**config.mk**
```make
export PLATFORM = asap7
export DESIGN_NAME = uart_tx_fifo
export DESIGN_NICKNAME = d
export VERILOG_FILES = /design/src/rtl/uart_tx_fifo.sv
export SDC_FILE = /design/constraint.sdc
export NUM_CORES = 1
export LEC_CHECK = 0
export BUFFER_PORTS_ARGS = -buffer_cell BUFx2_ASAP7_75t_R
export CAP_MARGIN = 20
export CORE_MARGIN = 0.5
export CORE_UTILIZATION = 60
export CORNER = WC
export CTS_BUF_LIST = BUFx2_ASAP7_75t_R
export DETAILED_ROUTE_END_ITERATION = 7
export GPL_TIMING_DRIVEN = 0
export PLACE_DENSITY = 0.89
export SETUP_SLACK_MARGIN = 15.0
export SLEW_MARGIN = 20
export SYNTH_ARGS = -nofsm -noshare
export SYNTH_HDL_FRONTEND = slang
export SYNTH_SLANG_ARGS = --single-unit
```
**constraint.sdc**
```tcl
# times in ps, capacitances in fF
create_clock -name Clock -period 620 [get_ports Clock]
set_input_delay 0 -clock Clock [delete_from_list [all_inputs] [get_ports Clock]]
set_output_delay 0 -clock Clock [all_outputs]
set_load 2 [all_outputs]
```
**src/rtl/uart_tx_fifo.sv**
```systemverilog
// Buffered 8N1 UART transmitter: a small circular FIFO feeds a serializer.
// Back-to-back frames leave no idle gap while the FIFO still holds bytes.
module uart_tx_fifo #(
    parameter int ClockFreq = 50_000_000,
    parameter int BaudRate  = 115_200,
    parameter int Depth     = 4
) (
    input  logic                         Clock,
    input  logic                         Reset,
    input  logic [7:0]                   DataIn,
    input  logic                         DataInValid,
    output logic                         DataInReady,
    output logic                         SOut,
    output logic                         Busy,
    output logic [$clog2(Depth+1)-1:0]   Level
);

    localparam int SymbolEdgeTime = ClockFreq / BaudRate;
    localparam int CntW   = (SymbolEdgeTime > 1) ? $clog2(SymbolEdgeTime) : 1;
    localparam int PtrW   = $clog2(Depth);
    localparam int LevelW = $clog2(Depth + 1);
    localparam logic [CntW-1:0]   CntLast   = CntW'(SymbolEdgeTime - 1);
    localparam logic [LevelW-1:0] LevelFull = LevelW'(Depth);

    typedef enum logic [1:0] {IDLE, START, DATA, STOP} state_t;

    state_t          state, state_next;
    logic [CntW-1:0] baud_cnt, baud_cnt_next;
    logic [2:0]      bit_idx, bit_idx_next;
    logic [7:0]      shift, shift_next;
    logic            sout_next;
    logic [7:0]      mem [Depth];
    logic [PtrW-1:0] wr_ptr, rd_ptr;
    logic            push, pop, symbol_end;

    // Ready looks only at registered occupancy, so a same-cycle pop never opens it early.
    assign DataInReady = (Level != LevelFull);
    assign push        = DataInValid && DataInReady;
    assign symbol_end  = (baud_cnt == CntLast);
    assign Busy        = (state != IDLE) || (Level != '0);

    always_ff @(posedge Clock) begin
        if (push) begin
            mem[wr_ptr] <= DataIn;
        end
    end

    always_ff @(posedge Clock or negedge Reset) begin
        if (!Reset) begin
            wr_ptr <= '0;
            rd_ptr <= '0;
            Level  <= '0;
        end else begin
            if (push) wr_ptr <= wr_ptr + 1'b1;
            if (pop)  rd_ptr <= rd_ptr + 1'b1;
            case ({push, pop})
                2'b10:   Level <= Level + 1'b1;
                2'b01:   Level <= Level - 1'b1;
                default: Level <= Level;
            endcase
        end
    end

    always_ff @(posedge Clock or negedge Reset) begin
        if (!Reset) begin
            state    <= IDLE;
            baud_cnt <= '0;
            bit_idx  <= '0;
            shift    <= '0;
            SOut     <= 1'b1;
        end else begin
            state    <= state_next;
            baud_cnt <= baud_cnt_next;
            bit_idx  <= bit_idx_next;
            shift    <= shift_next;
            SOut     <= sout_next;
        end
    end

    always_comb begin
        state_next    = state;
        baud_cnt_next = baud_cnt + 1'b1;
        bit_idx_next  = bit_idx;
        shift_next    = shift;
        pop           = 1'b0;
        sout_next     = 1'b1;
        case (state)
            IDLE: begin
                baud_cnt_next = '0;
                if (Level != '0) begin
                    pop        = 1'b1;
                    shift_next = mem[rd_ptr];
                    state_next = START;
                end
            end
            START: begin
                if (symbol_end) begin
                    baud_cnt_next = '0;
                    bit_idx_next  = '0;
                    state_next    = DATA;
                end
            end
            DATA: begin
                if (symbol_end) begin
                    baud_cnt_next = '0;
                    if (bit_idx == 3'd7) begin
                        state_next = STOP;
                    end else begin
                        bit_idx_next = bit_idx + 1'b1;
                        shift_next   = {1'b0, shift[7:1]};
                    end
                end
            end
            STOP: begin
                if (symbol_end) begin
                    baud_cnt_next = '0;
                    // Chain straight into the next frame when a byte is waiting.
                    if (Level != '0) begin
                        pop        = 1'b1;
                        shift_next = mem[rd_ptr];
                        state_next = START;
                    end else begin
                        state_next = IDLE;
                    end
                end
            end
            default: state_next = IDLE;
        endcase
        case (state_next)
            START:   sout_next = 1'b0;
            DATA:    sout_next = shift_next[0];
            default: sout_next = 1'b1;
        endcase
    end

endmodule

```
==> results.cfg <==
[power]
totalPowerFinal_uw = 333
power.density_nw_per_um2 = 6240
pwr-share-clk = 0.153
power_frac_comb = 0.374
power_switching_uw = 114
internal-power_uw = 219
p_seq_frac = 0.473
p_leak_nw = 587
ir_drop_v = 0.00150
p_sw_frac = 0.342

[yosys]
ys_seq_elements = 62
async_flop_share = 0.484
yosys-top-cells-area = DFFASRHQNx1 25%, DFFHQNx1 21%, AO21x1 8.9%
yosys-top-cells-count = 46 x AO21x1, 43 x INVx1, 42 x NOR2x1, 32 x DFFHQNx1, 30 x DFFASRHQNx1
syn_avg_cell_area_um2 = 0.135
netlist_area_um2 = 45.2
synth-seq-area-share = 0.458
synth_top_area_share = 0.252
ys.flop_type = DFFHQNx1
synthCells = 334
yosysTopAreaCell = DFFASRHQNx1
synth_most_common_cell = AO21x1
ys.warnings.count = 1
ys_types = 34

[setup_path]
worstPathMaxFanout = 6
worstSetupEndpointType = flop
cp-start-kind = flop
critPathKind = flop to flop
worstPathArrival_ps = 560
crit_buf_inv = 0
crit_path_max_incr_delay_ps = 133
cp_slowest_cell = DFFASRHQNx1
crit_family = simple AND/OR/NAND/NOR gates
crit_required_ps = 686
crit_chain = OR3x1 > OR2x2 > OR3x1 > OR3x1 > XOR2x2 > AND3x1
cp_common_cell = OR3x1

[die]
die_area_um2 = 93.6
fp.coreArea_um2 = 71.9
initial_utilization = 0.629
die_h_um = 9.68
num_rows = 31
die_w_um = 9.68
io_pins = 17

[timing]
timing.fmax_mhz = 2020
fin_skew_ps = 10.9
fin_tns_setup_ps = 0
rsz0062_at_grt = no
slew_viol_final = 0
slew_headroom = 0.355
hold_viol = 0
min_period_ps = 494
setup_violations = 0
period_share = 0.797
worst_slew_pin_slew_ps = 206

[cts]
cts_buffer_depth = 2
clk_latency_ps = 97
cts_buffers = 9
cts_tree = built
path_clk_slew_ps = 56
root_buffer = BUFx2
cts-htree-levels = 3
cts_setup_buffers = 0
cts_resized = 0
clock-sinks = 62
hold_buffers = 37

[route]
drtAntennaViolNets = 0
wl_per_cell_um = 1.74
dr.pass1.iters = 4
drt_iter0_drc = 74
viasPerCell = 6.61
drcViolationCount = 0
vias = 3271
wirelength_um = 863

[finish]
multi_input_area_um2 = 21.2
drive_gt1_frac = 0.316
fin_util = 0.743
n_fill_cell = 322
area_delta_synth_final_pct = 18.1
nets = 439
regArea_um2 = 20.7
antenna_cells = 0

[global_routing]
grt_max_degree = 31
grt_pass1_vias = 3205
grt_pass1_wl_um = 1400
grt_overflow = 0
groute.usage.overall = 0.122

[placed_design]
gp_congestion = 0.559
dp_hpwl_um = 555
port_buffers = 16

[worst_hold_path]
hold_path_class = primary input to flop

[run]
maxCapViolations = 0

[outcome]
status = finished, final reports clean
==> layout make-up <==
class | instances | area share
Multi-Input combinational cell | 212 | 0.397
Sequential cell | 62 | 0.388
Timing Repair Buffer | 54 | 0.0738
Inverter | 43 | 0.0352
Tap cell | 62 | 0.0339
Buffer | 16 | 0.0257
Tie cell | 30 | 0.0246
Clock buffer | 9 | 0.0123
Clock inverter | 7 | 0.00956
==> flip-flops by register name (all words and copies together) (netlist names) <==
register,cells
rd_ptr,2
Level,3
bit_idx,3
baud_cnt,9
wr_ptr,2
state,2
shift,8
SOut,1
mem,32
==> per-layer routing <==
| layer | routed length (µm) | vias up | GRT usage |
|---|---|---|---|
| M2 | 285 | 1767 | 0.251 |
| M4 | 75 | 26 | 0.0217 |
| M1 | - | 1279 | - |
| M7 | 0 | - | 0 |
| M3 | 481 | 199 | 0.279 |
| M5 | 20 | 0 | 0.0394 |
| M6 | 0 | 0 | 0 |
==> power groups by stage <==
| stage | Clock [mW] | Combinational, mW | Sequential, mW |
|---|---|---|---|
| 6_report | 0.0509 | 0.125 | 0.157 |
| 5_1_grt | 0.0537 | 0.131 | 0.159 |
| 4_1_cts | 0.0503 | 0.122 | 0.157 |
| 3_5_place_dp | 0 | 0.112 | 0.160 |
| 3_3_place_gp | 0 | 0.110 | 0.160 |
| 2_1_floorplan | 0 | 0.0979 | 0.158 |
==> through the flow <==
stage / area [µm²] / instances / hold slack (ps) / setup slack (ps)
2_1_floorplan: 46.5 / 363 / -42.8 / 161
3_3_place_gp: 49.4 / 441 / 44.8 / 150
3_5_place_dp: 49.4 / 441 / 44.9 / 143
4_1_cts: 53.3 / 494 / 0.571 / 131
5_1_grt: 53.4 / 495 / 7.75 / 120
6_report: 53.4 / 495 / 12.7 / 126
==> cells by family (layout without fill, tap and decap cells) <==
kind of cell              Yosys count  count (layout)  synth area share
AOI/OAI and AO/OA                  82              82             0.191
DFF                                62              62             0.458
and+or+nand+nor                   120             120             0.242
xor gates and xnor gates           10              10            0.0355
buffers and inverters              59             129            0.0720
other                               1              30          0.000968
==> path summary, 6_finish.rpt <==
check	cells after the start	endpoint	slack [ps]	from
worst max-delay path	6	baud_cnt[8]	126	baud_cnt[1]
worst max register to register	6	baud_cnt[8]	126	baud_cnt[1]
max in group asynchronous	5	SOut	484	Reset
min in group asynchronous	5	wr_ptr[1]	25	Reset
worst min register to register	3	SOut	102	shift[0]
worst min-delay path	5	mem[1][4]	13	DataIn[4]
==> worst reg2reg max path, stage by stage, from the launching register on <==
cell and delay (ps):
DFFASRHQNx1 133, OR3x1 74, OR2x2 49, OR3x1 63
OR3x1 57, XOR2x2 53, AND3x1 35
==> cell usage in the layout (no fill, tap or decap), drive strengths merged, types with 8 or more instances in the layout <==
cell type / n
BUF: 79
INV: 50
AO21: 46
NOR2: 42
DFFHQN: 32
DFFASRHQN: 30
TIEHI: 30
NAND2: 22
AND3: 17
OR3: 12
OA211: 12
AND2: 8
(Power assumes the default switching activity.)
